`src/rtl/i2c_reg_pkg.sv`:
```
// Shared definitions for the I2C register block: the register map, the CTRL bit
// positions and the STATUS bit positions.
package i2c_reg_pkg;

  typedef enum logic [7:0] {
    ADDR_CTRL     = 8'h00,
    ADDR_PRESCALE = 8'h01,
    ADDR_SLV_ADDR = 8'h02,
    ADDR_TX_DATA  = 8'h03,
    ADDR_RX_DATA  = 8'h04,
    ADDR_STATUS   = 8'h05
  } reg_addr_e;

  localparam int CTRL_EN    = 0;
  localparam int CTRL_START = 1;
  localparam int CTRL_RW    = 2;
  localparam int CTRL_FLUSH = 7;

  localparam int STAT_TX_EMPTY = 0;
  localparam int STAT_TX_FULL  = 1;
  localparam int STAT_RX_EMPTY = 2;
  localparam int STAT_RX_FULL  = 3;
  localparam int STAT_BUSY     = 4;
  localparam int STAT_ACK_ERR  = 5;
  localparam int STAT_TX_OVF   = 6;
  localparam int STAT_RX_OVF   = 7;

endpackage

```
`src/rtl/i2c_reg_if.sv`:
```
// Register access bus between the APB slave (master side) and the I2C register block (slave side).
interface i2c_reg_if;

  logic [7:0] REG_ADDR_i;
  logic [7:0] REG_WDATA_i;
  logic       REG_WR_EN_i;
  logic       REG_RD_EN_i;
  logic [7:0] REG_RDATA_o;

  modport master (
    output REG_ADDR_i, REG_WDATA_i, REG_WR_EN_i, REG_RD_EN_i,
    input  REG_RDATA_o
  );

  modport slave (
    input  REG_ADDR_i, REG_WDATA_i, REG_WR_EN_i, REG_RD_EN_i,
    output REG_RDATA_o
  );

endinterface

```
`src/rtl/sync_fifo.sv`:
```
// Single-clock byte FIFO with flush and an overflow pulse for pushes dropped while full.
// DEPTH must be a power of two so the pointers wrap naturally.
module sync_fifo #(
  parameter int WIDTH = 8,
  parameter int DEPTH = 4
) (
  input  logic             clk,
  input  logic             rst_n,
  input  logic             flush,
  input  logic             push,
  input  logic             pop,
  input  logic [WIDTH-1:0] din,
  output logic [WIDTH-1:0] dout,
  output logic             full,
  output logic             empty,
  output logic             ovf_pulse
);

  localparam int AW = (DEPTH > 1) ? $clog2(DEPTH) : 1;
  localparam int CW = AW + 1;

  logic [WIDTH-1:0] mem_q [DEPTH];
  logic [AW-1:0]    wrPtr_q, wrPtr_d;
  logic [AW-1:0]    rdPtr_q, rdPtr_d;
  logic [CW-1:0]    count_q, count_d;
  logic             doPush, doPop;

  assign full  = (count_q == CW'(DEPTH));
  assign empty = (count_q == '0);

  // When full, a requested pop always succeeds, which is what lets a same-cycle push in.
  assign doPop     = pop && !empty && !flush;
  assign doPush    = push && (!full || pop) && !flush;
  assign ovf_pulse = push && full && !pop && !flush;

  always_comb begin
    wrPtr_d = wrPtr_q;
    rdPtr_d = rdPtr_q;
    count_d = count_q;
    if (flush) begin
      wrPtr_d = '0;
      rdPtr_d = '0;
      count_d = '0;
    end else begin
      if (doPush) wrPtr_d = wrPtr_q + 1'b1;
      if (doPop)  rdPtr_d = rdPtr_q + 1'b1;
      case ({doPush, doPop})
        2'b10:   count_d = count_q + 1'b1;
        2'b01:   count_d = count_q - 1'b1;
        default: count_d = count_q;
      endcase
    end
  end

  always_ff @(posedge clk or negedge rst_n) begin
    if (!rst_n) begin
      wrPtr_q <= '0;
      rdPtr_q <= '0;
      count_q <= '0;
    end else begin
      wrPtr_q <= wrPtr_d;
      rdPtr_q <= rdPtr_d;
      count_q <= count_d;
    end
  end

  always_ff @(posedge clk) begin
    if (doPush) mem_q[wrPtr_q] <= din;
  end

  assign dout = empty ? '0 : mem_q[rdPtr_q];

endmodule

```
`src/rtl/i2c_reg_block.sv`:
```
// Register block between the APB slave and the I2C master core: control/prescale/address
// registers, sticky status flags and the TX/RX byte FIFOs.
module i2c_reg_block
  import i2c_reg_pkg::*;
#(
  parameter int         FIFO_DEPTH   = 4,
  parameter logic [7:0] PRESCALE_RST = 8'h04
) (
  input  logic       PCLK_i,
  input  logic       PRESET_N_i,
  i2c_reg_if.slave   reg_bus,
  output logic       ENABLE_o,
  output logic       START_o,
  output logic       RW_o,
  output logic [6:0] SLV_ADDR_o,
  output logic [7:0] PRESCALE_o,
  output logic [7:0] TX_DATA_o,
  output logic       TX_VALID_o,
  input  logic       TX_POP_i,
  input  logic [7:0] RX_DATA_i,
  input  logic       RX_PUSH_i,
  input  logic       BUSY_i,
  input  logic       ACK_ERR_i
);

  logic       enable_q, enable_d;
  logic       rw_q, rw_d;
  logic       start_q, start_d;
  logic [6:0] slvAddr_q, slvAddr_d;
  logic [7:0] prescale_q, prescale_d;
  logic       txOvf_q, txOvf_d;
  logic       rxOvf_q, rxOvf_d;
  logic       ackErr_q, ackErr_d;

  logic       wrCtrl, wrPrescale, wrSlvAddr, wrTxData, wrStatus, rdRxData;
  logic       flush;
  logic       txFull, txEmpty, txOvfPulse;
  logic       rxFull, rxEmpty, rxOvfPulse;
  logic [7:0] rxHead;
  logic [7:0] status;
  logic [7:0] wdata;

  assign wdata      = reg_bus.REG_WDATA_i;
  assign wrCtrl     = reg_bus.REG_WR_EN_i && (reg_bus.REG_ADDR_i == ADDR_CTRL);
  assign wrPrescale = reg_bus.REG_WR_EN_i && (reg_bus.REG_ADDR_i == ADDR_PRESCALE);
  assign wrSlvAddr  = reg_bus.REG_WR_EN_i && (reg_bus.REG_ADDR_i == ADDR_SLV_ADDR);
  assign wrTxData   = reg_bus.REG_WR_EN_i && (reg_bus.REG_ADDR_i == ADDR_TX_DATA);
  assign wrStatus   = reg_bus.REG_WR_EN_i && (reg_bus.REG_ADDR_i == ADDR_STATUS);
  assign rdRxData   = reg_bus.REG_RD_EN_i && (reg_bus.REG_ADDR_i == ADDR_RX_DATA);

  // Flush is decoded straight from the write so it lands on the same edge as the register update.
  assign flush = wrCtrl && wdata[CTRL_FLUSH];

  sync_fifo #(.WIDTH(8), .DEPTH(FIFO_DEPTH)) u_tx_fifo (
    .clk(PCLK_i), .rst_n(PRESET_N_i), .flush(flush),
    .push(wrTxData), .pop(TX_POP_i), .din(wdata), .dout(TX_DATA_o),
    .full(txFull), .empty(txEmpty), .ovf_pulse(txOvfPulse)
  );

  sync_fifo #(.WIDTH(8), .DEPTH(FIFO_DEPTH)) u_rx_fifo (
    .clk(PCLK_i), .rst_n(PRESET_N_i), .flush(flush),
    .push(RX_PUSH_i), .pop(rdRxData), .din(RX_DATA_i), .dout(rxHead),
    .full(rxFull), .empty(rxEmpty), .ovf_pulse(rxOvfPulse)
  );

  always_comb begin
    enable_d   = enable_q;
    rw_d       = rw_q;
    slvAddr_d  = slvAddr_q;
    prescale_d = prescale_q;
    txOvf_d    = txOvf_q;
    rxOvf_d    = rxOvf_q;
    ackErr_d   = ackErr_q;
    start_d    = wrCtrl && wdata[CTRL_START] && wdata[CTRL_EN] && !BUSY_i;
    if (wrCtrl) begin
      enable_d = wdata[CTRL_EN];
      rw_d     = wdata[CTRL_RW];
    end
    if (wrPrescale) prescale_d = wdata;
    if (wrSlvAddr)  slvAddr_d  = wdata[6:0];
    // Clears are applied first so a same-cycle set event wins.
    if (wrStatus) begin
      if (wdata[STAT_RX_OVF])  rxOvf_d  = 1'b0;
      if (wdata[STAT_TX_OVF])  txOvf_d  = 1'b0;
      if (wdata[STAT_ACK_ERR]) ackErr_d = 1'b0;
    end
    if (rxOvfPulse) rxOvf_d  = 1'b1;
    if (txOvfPulse) txOvf_d  = 1'b1;
    if (ACK_ERR_i)  ackErr_d = 1'b1;
  end

  always_ff @(posedge PCLK_i or negedge PRESET_N_i) begin
    if (!PRESET_N_i) begin
      enable_q   <= 1'b0;
      rw_q       <= 1'b0;
      start_q    <= 1'b0;
      slvAddr_q  <= '0;
      prescale_q <= PRESCALE_RST;
      txOvf_q    <= 1'b0;
      rxOvf_q    <= 1'b0;
      ackErr_q   <= 1'b0;
    end else begin
      enable_q   <= enable_d;
      rw_q       <= rw_d;
      start_q    <= start_d;
      slvAddr_q  <= slvAddr_d;
      prescale_q <= prescale_d;
      txOvf_q    <= txOvf_d;
      rxOvf_q    <= rxOvf_d;
      ackErr_q   <= ackErr_d;
    end
  end

  always_comb begin
    status                = '0;
    status[STAT_TX_EMPTY] = txEmpty;
    status[STAT_TX_FULL]  = txFull;
    status[STAT_RX_EMPTY] = rxEmpty;
    status[STAT_RX_FULL]  = rxFull;
    status[STAT_BUSY]     = BUSY_i;
    status[STAT_ACK_ERR]  = ackErr_q;
    status[STAT_TX_OVF]   = txOvf_q;
    status[STAT_RX_OVF]   = rxOvf_q;
  end

  always_comb begin
    reg_bus.REG_RDATA_o = '0;
    case (reg_bus.REG_ADDR_i)
      ADDR_CTRL:     reg_bus.REG_RDATA_o = {5'b0, rw_q, 1'b0, enable_q};
      ADDR_PRESCALE: reg_bus.REG_RDATA_o = prescale_q;
      ADDR_SLV_ADDR: reg_bus.REG_RDATA_o = {1'b0, slvAddr_q};
      ADDR_RX_DATA:  reg_bus.REG_RDATA_o = rxHead;
      ADDR_STATUS:   reg_bus.REG_RDATA_o = status;
      default:       reg_bus.REG_RDATA_o = '0;
    endcase
  end

  assign ENABLE_o   = enable_q;
  assign RW_o       = rw_q;
  assign START_o    = start_q;
  assign SLV_ADDR_o = slvAddr_q;
  assign PRESCALE_o = prescale_q;
  assign TX_VALID_o = !txEmpty;

endmodule

```
`src/flat_wrapper.sv`:
```
// flat-port wrapper written by rule: the top's interface ports become plain ports
module i2c_reg_block_flat import i2c_reg_pkg::*;
#(
  parameter int         FIFO_DEPTH   = 4,
  parameter logic [7:0] PRESCALE_RST = 8'h04
)
  (PCLK_i, PRESET_N_i, ENABLE_o, START_o, RW_o, SLV_ADDR_o, PRESCALE_o, TX_DATA_o, TX_VALID_o, TX_POP_i, RX_DATA_i, RX_PUSH_i, BUSY_i, ACK_ERR_i, reg_bus_REG_ADDR_i, reg_bus_REG_WDATA_i, reg_bus_REG_WR_EN_i, reg_bus_REG_RD_EN_i, reg_bus_REG_RDATA_o);
  i2c_reg_if reg_bus_i ();
  input  logic PCLK_i;
  input  logic PRESET_N_i;
  output logic ENABLE_o;
  output logic START_o;
  output logic RW_o;
  output logic [6:0] SLV_ADDR_o;
  output logic [7:0] PRESCALE_o;
  output logic [7:0] TX_DATA_o;
  output logic TX_VALID_o;
  input  logic TX_POP_i;
  input  logic [7:0] RX_DATA_i;
  input  logic RX_PUSH_i;
  input  logic BUSY_i;
  input  logic ACK_ERR_i;
  input wire logic [$bits(reg_bus_i.REG_ADDR_i)-1:0] reg_bus_REG_ADDR_i;
  input wire logic [$bits(reg_bus_i.REG_WDATA_i)-1:0] reg_bus_REG_WDATA_i;
  input wire logic [$bits(reg_bus_i.REG_WR_EN_i)-1:0] reg_bus_REG_WR_EN_i;
  input wire logic [$bits(reg_bus_i.REG_RD_EN_i)-1:0] reg_bus_REG_RD_EN_i;
  output wire logic [$bits(reg_bus_i.REG_RDATA_o)-1:0] reg_bus_REG_RDATA_o;
  assign reg_bus_i.REG_ADDR_i = reg_bus_REG_ADDR_i;
  assign reg_bus_i.REG_WDATA_i = reg_bus_REG_WDATA_i;
  assign reg_bus_i.REG_WR_EN_i = reg_bus_REG_WR_EN_i;
  assign reg_bus_i.REG_RD_EN_i = reg_bus_REG_RD_EN_i;
  assign reg_bus_REG_RDATA_o = reg_bus_i.REG_RDATA_o;
  i2c_reg_block #(.FIFO_DEPTH(FIFO_DEPTH), .PRESCALE_RST(PRESCALE_RST)) u_core (.PCLK_i(PCLK_i), .PRESET_N_i(PRESET_N_i), .reg_bus(reg_bus_i), .ENABLE_o(ENABLE_o), .START_o(START_o), .RW_o(RW_o), .SLV_ADDR_o(SLV_ADDR_o), .PRESCALE_o(PRESCALE_o), .TX_DATA_o(TX_DATA_o), .TX_VALID_o(TX_VALID_o), .TX_POP_i(TX_POP_i), .RX_DATA_i(RX_DATA_i), .RX_PUSH_i(RX_PUSH_i), .BUSY_i(BUSY_i), .ACK_ERR_i(ACK_ERR_i));
endmodule
```
`config.mk`:
```
export PLATFORM = asap7
export DESIGN_NAME = i2c_reg_block_flat
export DESIGN_NICKNAME = d
export VERILOG_FILES = /design/src/rtl/i2c_reg_pkg.sv /design/src/rtl/i2c_reg_if.sv /design/src/rtl/sync_fifo.sv /design/src/rtl/i2c_reg_block.sv /design/src/flat_wrapper.sv
export SDC_FILE = /design/constraint.sdc
export NUM_CORES = 1
export LEC_CHECK = 0
export ABC_AREA = 1
export BUFFER_PORTS_ARGS = -buffer_cell BUFx3_ASAP7_75t_R
export CAP_MARGIN = 5
export CORE_MARGIN = 0.5
export CORE_UTILIZATION = 50
export CORNER = BC
export DETAILED_ROUTE_END_ITERATION = 10
export PLACE_DENSITY_LB_ADDON = 0.2
export SLEW_MARGIN = 20
export SYNTH_ARGS = -nofsm -noshare
export SYNTH_HDL_FRONTEND = slang
export SYNTH_SLANG_ARGS = --single-unit
export TNS_END_PERCENT = 30
```
`constraint.sdc`:
```
# times in ps, capacitances in fF
create_clock -name PCLK_i -period 180 [get_ports PCLK_i]
set_input_delay 9 -clock PCLK_i [delete_from_list [all_inputs] [get_ports PCLK_i]]
set_output_delay 9 -clock PCLK_i [all_outputs]
set_load 0.5 [all_outputs]
```
### Yosys cells after proc, flatten, opt, wreduce, memory -nomap -nowiden

Memories as Yosys holds them, arrays and structs flattened.
Cells that the tools add are included.

* add/sub/neg operators: 8
* equality and inequality tests: 11
* mux-type cells: 28
* reduce and logical (&&, ||, !) cells: 52

Operators by type and width (number)
* $pmux W8 S5: 1
* $logic_and A1 B1 Y1: 24
* $reduce_bool A2 Y1: 10
* $eq A8 B2 Y1 const B: 2
* $eq A8 B3 Y1 const B: 2
* $mux W2: 8
* $mux W8: 2
* $mux W1: 13
* $pmux W3 S2: 2
* $add A2 B1 Y2 const B: 4
* $eq A8 B1 Y1 const B: 1
* $logic_not A1 Y1: 8
* $logic_not A8 Y1: 1
* $add A3 B1 Y3 const B: 2
* $eq A3 B3 Y1 const B: 2
* $logic_not A3 Y1: 2
* $mux W3: 2
* $reduce_and A2 Y1: 3
* $reduce_bool A3 Y1: 2
* $sub A3 B1 Y3 const B: 2
* $eq A2 B1 Y1 const B: 2
* $eq A2 B2 Y1 const B: 2
* $logic_or A1 B1 Y1: 2

* register bits after elaboration: 35
* memory bits (writable): 64
* input port bits: 32
* output and inout port bits: 35
* logic and storage cells: 115
* memories: 2

Memory list
* u_core.u_rx_fifo.mem_q: depth 4, bits a word 8, read ports 1, clocked after memory_dff 0, wr ports 1, line sync_fifo.sv:22 `logic [WIDTH-1:0] mem_q [DEPTH];`
* u_core.u_tx_fifo.mem_q: depth 4, bits a word 8, read ports 1, clocked after memory_dff 0, wr ports 1, line sync_fifo.sv:22

### Longest topological paths before layout

Gate-level depths: netlist (run 1).

* depth in word-level cells: 8
* gate-level depth with buffers: 11
* mapped depth without buffers: 11

### Hierarchy

Synthesis (run 1) repeated with hierarchy kept, for this count alone.

* cell total of the unflattened synthesis: 593
* area total of the unflattened synthesis: 78.484 µm²

By module, submodules not included
* sync_fifo: times used 2, cells an instance 211, area each 28.052 µm², sequential area each 11.985 µm²
* i2c_reg_block: times used 1, cells an instance 171, area each 22.380 µm², sequential area each 7.961 µm²

### Worst setup path after synthesis (run 1)

Ideal clock, no wire load.

* kind: register to register
* from: register u_core.u_tx_fifo.count_q[0]
* to: register u_core.u_tx_fifo.count_q[2]
* setup time: 14.9 ps
* arrival time: 191.2 ps
* required time: 165.1 ps
* slack: -26.1 ps
* stages on the path, launching flop included: 10
* buffers on the path: 0
* period minus slack after synthesis: 206.1 ps
* cells stage by stage: DFFASRHQNx1 AND2x2 NAND2x2 NAND2x1 AOI21x1 NOR2x1 NAND2x1 OAI21x1 AND2x2 NOR2x2

* elaborated cells on any way between the ends: 16
* classes of those cells: 2 x add/sub; 3 x eq/ne; 2 x mux; 9 x reduce/logical

RTL lines
* start: declaration: line sync_fifo.sv:25 `logic [CW-1:0] count_q, count_d;`
* start signal: assignment: line sync_fifo.sv:63 `count_q <= count_d;`
* $logic_not A3 Y1 (*): line sync_fifo.sv:29 `assign empty = (count_q == '0);`
* $logic_not A1 Y1 (*)
* net TX_VALID_o: line flat_wrapper.sv:17 `output logic TX_VALID_o;`
* $logic_and A1 B1 Y1 (*) (2 in a row): line sync_fifo.sv:32 `assign doPop = pop && !empty && !flush;`
* $eq A2 B1 Y1 / $eq A2 B2 Y1 (equally long branches): line sync_fifo.sv:47 `case ({doPush, doPop})`
* $pmux W3 S2: line sync_fifo.sv:47
* $mux W3: line sync_fifo.sv:40 `if (flush) begin`

The timed path passes the listed nets; every way through them passes the cells marked *.
A chain may end at the register's enable or synchronous reset.

### Final worst setup path (run 1)

* from: register u_core.u_rx_fifo.rdPtr_q[0]
* to: output reg_bus_REG_RDATA_o[0]

* word-level cells in the longest chain between the ends: 3

RTL lines
* start: declaration: line sync_fifo.sv:24 `logic [AW-1:0] rdPtr_q, rdPtr_d;`
* start signal: assignment: line sync_fifo.sv:62 `rdPtr_q <= rdPtr_d;`
* $mem_v2 Z4 W8
* $mux W8: line sync_fifo.sv:71 `assign dout = empty ? '0 : mem_q[rdPtr_q];`
* $pmux W8 S5: line i2c_reg_block.sv:128 `case (reg_bus.REG_ADDR_i)`
* end: declaration: line flat_wrapper.sv:27 `output wire logic [$bits(reg_bus_i.REG_RDATA_o)-1:0] reg_bus_REG_RDATA_o;`

No other way between the ends.

==> flow_summary.yaml, run 1 <==
outcome:
  outcome: "finished with violations"
  violations: "setup timing"
clock_network:
  numCtsBuffers: 9
  cts_num_sinks: 99
  clk_pin_slew_ps: 22
  ctsLongestPathBuffers: 2
  cts_tree: "done"
  clk_latency_ps: 49
  root_buffer: "BUFx4"
  htreeDepth: 3
sta:
  fin_crit_ps: 222
  whs_ps: 1.47
  tightestPinTransition_ps: 122
  drv_slew: 0
  slew_headroom_pct: 62.0
  fmax_mhz: 4510
  grt_setup_unrepaired: "true"
  fin_tns_setup_ps: -917
  skew_ps: 2.74
  timing.final.ws_setup_ps: -41.9
  setup_viol: 76
  hold_viol: 0
  fin_crit_sh_pct: 123
min_path:
  whs_path_depth: 5
  hp-start: "reg_bus_REG_WDATA_i[3]"
  min_to: "u_core.u_tx_fifo.mem_q[3][3]$_DFFE_PP_"
  hp-class: "input port to register"
route:
  drtIter0Drc: 95
  viasPerCell: 6.58
  m2Wirelength_um: 590
  wl_m3_um: 806
  antenna_left: 0
  wirelength_um: 1590
  drc: 0
  m4WireLength_um: 157
  routed-via-count: 5737
  drtPass1Iterations: 4
  wl_per_cell_um: 1.82
floorplan:
  dieArea_um2: 177
  initial_core_util_pct: 50.9
  fp.dieW_um: 13.3
  die_h_um: 13.3
  core_area_um2: 148
  std_cell_rows: 45
  io_pins: 67
synthesis:
  async_flop_share_pct: 35.4
  syn_inst: 564
  seq_area_frac_synth_pct: 42.3
  synth-seq-cells: 99
  synth.distinct_cells: 32
  yosysWarnings: 1
  synth_ff_type: "DFFHQNx1"
  netlist_area_um2: 75.5
  postSynthAreaPerCell_um2: 0.134
global_routing:
  grt_max_degree: 36
  grt_pass1_wl_um: 2540
  first_global_vias: 5438
  grt_overflow: 0
  grt_util_all_layers_pct: 11.3
critical_path:
  crit_path_end_kind: "output pin"
  worst_ep_arrival_time_ps: 213
  rr_startpoint: "u_core.u_tx_fifo.count_q[0]$_DFFE_PN0P_"
  r2r_end: "u_core.u_tx_fifo.mem_q[3][0]$_DFFE_PP_"
  critPathKind: "register to output pin"
  r2r_setup_slack_ps: -19
  critPathMaxFanout: 16
  start_kind: "register"
  required_ps: 171
  r2r_cells: 8
place:
  pre_cts_ws_ps: -9.15
  place_hpwl_um: 1150
  gp_congestion: 0.576
  port_buffers: 66
power:
  power_frac_clock_pct: 18.2
  p_total_mw: 3.20
  switching_share_pct: 34.3
  seq_power_share_pct: 38.7
  p_leak_nw: 63.2
  internal_power_mw: 2.11
  powerDensity_mw_per_mm2: 32700
  peakVddDrop_mv: 8.78
  power.switching_mw: 1.10
  comb_power_share_pct: 43.1
run:
  max_cap_violations: 0
cells_and_area:
  area_delta_synth_final_pct: 29.6
  drive_gt1_share_pct: 37.1
  antenna_cells: 0
  nNetsFinal: 809
per-stage QoR:
step                      area (um^2)  cells  util [%]
after floorplan                  77.9    598         -
after global placement           87.8    781      59.2
after CTS                        95.9    863      64.7
after detailed placement         87.8    781      59.2
after global routing             97.8    872      66.0
final                            97.8    872      66.0
registers in the layout, indices dropped and copies added, names as in the netlist, 2 cells and up:
name	cells
u_core.u_rx_fifo.mem_q	32
u_core.u_tx_fifo.mem_q	32
u_core.PRESCALE_o	8
u_core.SLV_ADDR_o	7
u_core.u_rx_fifo.count_q	3
u_core.u_tx_fifo.count_q	3
u_core.u_rx_fifo.rdPtr_q	2
u_core.u_rx_fifo.wrPtr_q	2
u_core.u_tx_fifo.rdPtr_q	2
u_core.u_tx_fifo.wrPtr_q	2
critical path, cell delays in order, from the launching register on:
cell and delay, ps:
DFFASRHQNx1 51, BUFx6f 21, AO21x1 15, AO21x1 12, AOI21x1 8, AO21x1 18
OR3x1 21, BUFx3 13
power by group through the flow:
stage	logic [mW]	clock network (mW)	registers [mW]
after CTS	1.35	0.586	1.24
after global placement	1.21	0	1.27
after detailed placement	1.22	0	1.27
after global routing	1.44	0.608	1.25
final	1.38	0.584	1.24
after floorplan	0.946	0	1.26
metal layers:
layer  part of all wire, %  track usage (%)  vias up
M4                     9.9             2.36       44
M3                      51             22.8      331
M7                       0                0        -
M1                       -                -     2270
M5                     2.3             3.02        0
M2                      37             26.8     3092
M6                       0                0        0
cells in the final DEF, fill, tap and decap left out, drive strengths merged:
cell / synthesis / routed
AOI22: 5 / 5
AOI21: 44 / 44
BUF: 31 / 213
DFFHQN: 64 / 64
OAI21: 22 / 22
OAI22: 2 / 2
TIEHI: 1 / 35
AO22: 1 / 1
AO221: 1 / 1
INV: 51 / 53
AO21: 108 / 108
NOR2: 64 / 64
XOR2: 1 / 1
OR3: 1 / 1
OR5: 1 / 1
OA21: 11 / 11
AND3: 42 / 42
OR4: 6 / 6
AND2: 12 / 12
NAND2: 57 / 57
NAND3: 3 / 3
AO32: 1 / 1
DFFASRHQN: 35 / 35
worst max path at each step:
stage,start,to,slack (ps)
floorplan,u_core.u_tx_fifo.count_q[1]$_DFFE_PN0P_,u_core.u_tx_fifo.count_q[2]$_DFFE_PN0P_,-16
global placement,u_core.u_tx_fifo.count_q[0]$_DFFE_PN0P_,u_core.u_tx_fifo.mem_q[0][0]$_DFFE_PP_,-5
detailed placement,u_core.u_tx_fifo.count_q[0]$_DFFE_PN0P_,u_core.u_tx_fifo.mem_q[0][0]$_DFFE_PP_,-9
CTS,u_core.u_rx_fifo.count_q[1]$_DFFE_PN0P_,reg_bus_REG_RDATA_o[3],-44
global route,u_core.u_rx_fifo.rdPtr_q[0]$_DFFE_PN0P_,reg_bus_REG_RDATA_o[5],-50
finish,u_core.u_rx_fifo.rdPtr_q[0]$_DFFE_PN0P_,reg_bus_REG_RDATA_o[0],-42
final cells by class:
class	count	area (um^2)
inverters	51	2.43
repair buffers	199	17.9
multi-input cells	382	39.2
flip-flops and latches	99	31.9
clock inverters	2	0.146
fillers	759	50.4
tie cells	35	1.53
well taps	90	2.62
clock buffers	14	2.04
repair_timing:
| item | in CTS | in global routing |
|---|---|---|
| gates resized for setup | 25 | 24 |
| setup buffers | 9 | 5 |
| setup endpoints to repair | 54 | 90 |
| endpoints found under the hold margin | 121 | 0 |
| pin swaps | 14 | 13 |
| cloned | 0 | 4 |
| hold buffers | 57 | 0 |
logic make-up (layout without fill, tap and decap cells):
group | Yosys count | after routing | synth area share (%)
AO/OA/AOI/OAI | 195 | 195 | 26.1
AND/OR/NAND/NOR | 186 | 186 | 23.6
XOR/XNOR | 1 | 1 | 0.212
other | 1 | 35 | 0.0579
buffers and inverters | 82 | 266 | 7.80
flip-flops | 99 | 99 | 42.3
Yosys cell counts, types with 2 or more instances:
cell           n  area share, %
OAI22x1        2           0.39
AO21x1       108             13
NOR2x1        54            6.3
OAI21x1       22            3.4
BUFx12f        4            1.4
OR4x1          6           0.81
NAND2x2        8            1.5
AND3x1        41            4.7
NAND3x1        2           0.42
INVx1         49            2.8
BUFx2         15            1.4
NAND2x1       49            5.7
AOI22x1        5           0.97
DFFHQNx1      64             25
OA21x2        11            1.5
BUFx3          5           0.58
AND2x2        12            1.4
NOR2x2        10            1.9
AOI21x1       44            6.8
DFFASRHQNx1   35             18
BUFx6f         7            1.4
No activity file was read; power rests on OpenSTA's default activity.
==> run 2, diff against run 1 <==
- clock period: 180 -> 280 ps (I/O delays scaled with it)
==> run 2 against run 1 <==
Against the previous run: the flow now finishes without violations; clock skew is 0.81 ps higher; die area stayed put; utilization is 5.3 points lower; register-to-register slack better by 72 ps; largest power group is now sequential cells; highest routed layer unchanged.
==> flow_summary.yaml, run 2 (same netlist as run 1, synthesis figures left out) <==
clock_network:
  htreeDepth: 3
  numCtsBuffers: 9
  clk_latency_ps: 51
  clk_pin_slew_ps: 25
  root_buffer: "BUFx4"
  cts_tree: "done"
  ctsLongestPathBuffers: 2
  cts_num_sinks: 99
route:
  drtPass1Iterations: 4
  wl_per_cell_um: 1.89
  antenna_left: 0
  drtIter0Drc: 95
  drc: 0
  viasPerCell: 6.75
  wirelength_um: 1530
  routed-via-count: 5446
place:
  gp_congestion: 0.569
  dpl_cell_area_um2: 82.7
  port_buffers: 66
  place_hpwl_um: 1100
  placed_cells_incl_taps: 733
  pre_cts_ws_ps: 35.9
cells_and_area:
  area_delta_synth_final_pct: 19.1
  finish.utilization_pct: 60.7
  final_cell_mix: "AO21x1, BUFx3, DFFHQNx1"
  drive_gt1_share_pct: 27.5
  instances_no_fill: 807
  antenna_cells: 0
  layout_commonest_cell: "AO21x1"
  design_area_um2: 89.9
  nNetsFinal: 744
power:
  p_total_mw: 1.93
  p_leak_nw: 53.1
  peakVddDrop_mv: 5.23
  powerDensity_mw_per_mm2: 21400
floorplan:
  std_cell_rows: 45
  fp.dieW_um: 13.3
  io_pins: 67
  die_h_um: 13.3
  initial_core_util_pct: 50.9
  core_area_um2: 148
  dieArea_um2: 177
critical_path:
  rr_startpoint: "u_core.u_tx_fifo.count_q[0]$_DFFE_PN0P_"
  r2r_end: "u_core.u_tx_fifo.mem_q[1][5]$_DFFE_PP_"
  worst_ep_arrival_time_ps: 257
  critPathKind: "register to output pin"
  start_kind: "register"
  r2r_setup_slack_ps: 53
  required_ps: 266
  crit_path_end_kind: "output pin"
  r2r_cells: 6
  critPathMaxFanout: 6
global_routing:
  first_global_vias: 5093
  grt_max_degree: 36
  grt_util_all_layers_pct: 11.0
  grt_pass1_wl_um: 2500
  grt_overflow: 0
min_path:
  hp-start: "RX_DATA_i[4]"
  min_to: "u_core.u_rx_fifo.mem_q[0][4]$_DFFE_PP_"
  whs_path_depth: 5
  hp-class: "input port to register"
sta:
  whs_ps: 0.813
  hold_viol: 0
  slew_headroom_pct: 59.7
  fin_tns_setup_ps: 0
  grt_setup_unrepaired: "false"
  tightestPinTransition_ps: 129
  setup_viol: 0
  fmax_mhz: 3690
  skew_ps: 3.55
  timing.final.ws_setup_ps: 9.21
  fin_crit_sh_pct: 96.7
  drv_slew: 0
  fin_crit_ps: 271
run:
  max_cap_violations: 0
outcome:
  outcome: "completed"
## run 2: final cells by class
cell class,instances,area [um^2]
Multi-Input combinational cell,382,37.6
Fill cell,793,58.3
Tie cell,35,1.53
Timing Repair Buffer,134,10.9
Sequential cell,99,31.9
Tap cell,90,2.62
Clock inverter,5,1.21
Inverter,51,2.32
Clock buffer,11,1.79
## run 2: worst max-delay path, stage by stage (launching register included)
cell	delay (ps)
DFFASRHQNx1	55
AND3x1	33
NOR2x1	28
INVx3	21
AOI21x1	12
AO21x1	17
OR3x1	22
BUFx3	13
## run 2: report_power, final
| part | leakage, nW | switching [mW] | total (mW) | internal, mW |
|---|---|---|---|---|
| logic | 38.4 | 0.369 | 0.704 | 0.335 |
| registers | 12.6 | 0.109 | 0.810 | 0.700 |
| clock network | 2.17 | 0.218 | 0.412 | 0.193 |
## run 2: worst max-delay path by stage
stage | from | endpoint | slack [ps] | cells after the start
2_1_floorplan | u_core.u_tx_fifo.count_q[0]$_DFFE_PN0P_ | u_core.u_tx_fifo.count_q[2]$_DFFE_PN0P_ | 74 | 9
6_report | u_core.u_rx_fifo.count_q[0]$_DFFE_PN0P_ | reg_bus_REG_RDATA_o[0] | 9 | 7
3_5_place_dp | reg_bus_REG_ADDR_i[2] | u_core.u_tx_fifo.count_q[2]$_DFFE_PN0P_ | 36 | 11
4_1_cts | u_core.u_rx_fifo.count_q[0]$_DFFE_PN0P_ | reg_bus_REG_RDATA_o[0] | 6 | 7
3_3_place_gp | reg_bus_REG_ADDR_i[2] | u_core.u_tx_fifo.count_q[2]$_DFFE_PN0P_ | 42 | 11
5_1_grt | u_core.u_rx_fifo.count_q[0]$_DFFE_PN0P_ | reg_bus_REG_RDATA_o[0] | 0.07 | 7
## run 2: what timing repair did
action                                  CTS  global route
resized for setup                         1             1
endpoints found under the setup margin    1             1
hold buffers                             54             3
setup buffers                             0             1
gates cloned                              0             0
endpoints found under the hold margin   123             5
## run 2: per-layer routing
layer | vias up | GRT usage (%) | wire length (um)
M1 | 2140 | - | -
M7 | - | 0 | 0
M2 | 2937 | 26.4 | 575
M4 | 44 | 3.05 | 173
M3 | 325 | 22.0 | 748
M6 | 0 | 0 | 0
M5 | 0 | 2.57 | 29
==> run 3, diff against run 2 <==
- CTS_BUF_LIST: unset -> BUFx16f_ASAP7_75t_R
==> run 3 against run 2 <==
Against the previous run: sequential cell count is the same; fmax grew 3.5%; final area up 0.11%; wire length decreased by 0.20%; combinational power shrank 2%; clock skew shrank 0.11 ps.
==> flow_summary.yaml, run 3 (same netlist as run 1, synthesis figures left out) <==
clock_network:
  cts_tree: "done"
  clk_latency_ps: 40
  ctsLongestPathBuffers: 2
  cts_num_sinks: 99
  clk_pin_slew_ps: 12
  root_buffer: "BUFx16f"
  htreeDepth: 3
  cts_setup_buffers: 0
  numCtsBuffers: 9
sta:
  tightestPinTransition_ps: 113
  grt_setup_unrepaired: "false"
  fin_crit_ps: 262
  hold_viol: 0
  setup_viol: 0
  fmax_mhz: 3820
  slew_headroom_pct: 64.7
  fin_crit_sh_pct: 93.4
  whs_ps: 2.15
  drv_slew: 0
  fin_tns_setup_ps: 0
  skew_ps: 3.44
  timing.final.ws_setup_ps: 18.4
global_routing:
  grt_util_all_layers_pct: 11.1
  grt_max_degree: 27
  grt_overflow: 0
  first_global_vias: 4992
  grt_pass1_wl_um: 2480
floorplan:
  core_area_um2: 148
  die_h_um: 13.3
  fp.dieW_um: 13.3
  dieArea_um2: 177
  initial_core_util_pct: 50.9
  std_cell_rows: 45
  io_pins: 67
cells_and_area:
  regArea_um2: 31.9
  final_cell_mix: "AO21x1, BUFx3, DFFHQNx1"
  instances_no_fill: 785
  drive_gt1_share_pct: 25.2
  area_delta_synth_final_pct: 19.3
  nNetsFinal: 722
  finish.utilization_pct: 60.7
  design_area_um2: 90.0
  antenna_cells: 0
  layout_commonest_cell: "AO21x1"
  nFillCells: 786
  multi_input_area_um2: 37.6
route:
  drc: 0
  wl_per_cell_um: 1.94
  drtIter0Drc: 42
  wirelength_um: 1520
  viasPerCell: 6.93
  routed-via-count: 5440
  drtPass1Iterations: 4
  antenna_left: 0
critical_path:
  crit_start: "u_core.u_rx_fifo.count_q[0]$_DFFE_PN0P_"
  r2r_end: "u_core.u_tx_fifo.mem_q[1][5]$_DFFE_PP_"
  rr_startpoint: "u_core.u_tx_fifo.count_q[0]$_DFFE_PN0P_"
  crit_path_end_kind: "output pin"
  critPathMaxFanout: 6
  slowest_delay_ps: 53
  cp_slowest_cell: "DFFASRHQNx1"
  path_cells: "AND3x1, NOR2x1, INVx2, AOI21x1, AO21x1, OR3x1, BUFx3"
  required_ps: 266
  critical_path_depth: 7
  start_kind: "register"
  critPathKind: "register to output pin"
  r2r_cells: 6
  worst_ep_arrival_time_ps: 248
  r2r_setup_slack_ps: 56
  crit_buf_inv: 2
  cp_top_family: "simple AND/OR/NAND/NOR gates"
  endpoint: "reg_bus_REG_RDATA_o[0]"
place:
  place_hpwl_um: 1100
  pre_cts_ws_ps: 35.9
  dpl_cell_area_um2: 82.7
  placed_cells_incl_taps: 733
  port_buffers: 66
  gp_congestion: 0.569
min_path:
  hp-class: "input port to register"
power:
  p_leak_nw: 54.1
  powerDensity_mw_per_mm2: 23700
  p_total_mw: 2.14
  peakVddDrop_mv: 6.26
outcome:
  outcome: "completed"
run:
  max_cap_violations: 0
[run 3: where the power goes]
group          switching [mW]  internal, mW  leakage [nW]  total [mW]
clock network           0.253         0.375          4.16       0.628
registers               0.110         0.706          12.6       0.816
logic                   0.366         0.326          37.3       0.692
total                   0.729          1.41          54.1        2.14
[run 3: tightest hold or removal path: stages]
cell and delay [ps]:
BUFx3 12, AND3x1 14, AO21x1 13
[run 3: worst min path at each step]
stage | from | end | cells after the start | slack [ps]
detailed placement | PRESET_N_i | u_core.ackErr_q$_DFFE_PN0P_ | 1 | 26
global route | RX_PUSH_i | u_core.rxOvf_q$_DFFE_PN0P_ | 3 | 1
global placement | PRESET_N_i | u_core.ackErr_q$_DFFE_PN0P_ | 1 | 26
floorplan | PRESET_N_i | u_core.PRESCALE_o[2]$_DFFE_PN1P_ | 0 | -12
CTS | RX_DATA_i[1] | u_core.u_rx_fifo.mem_q[0][1]$_DFFE_PP_ | 4 | 0.8
finish | RX_PUSH_i | u_core.rxOvf_q$_DFFE_PN0P_ | 3 | 2
[run 3: timing repair]
item | 4_1_cts | 5_1_grt
setup endpoints to repair | 0 | 1
hold buffers | 36 | 0
hold endpoints to repair | 103 | 0
resized for setup | 0 | 1
[run 3: routing by layer]
layer,vias up,global-route usage [%],share of wire [%],wire length [um]
M3,350,21.9,49,747
M5,0,3.30,2.4,37
M1,2096,-,-,-
M6,0,0,0,0
M2,2947,26.0,38,580
M7,-,0,0,0
M4,47,3.14,10,158
[run 3: cell type report]
cell class | instances | share of cell area, %
tie cells | 35 | 1.70
flip-flops and latches | 99 | 35.5
multi-input cells | 382 | 41.8
well taps | 90 | 2.91
inverters | 51 | 2.56
clock inverters | 5 | 1.34
repair buffers | 112 | 10.3
clock buffers | 11 | 3.92
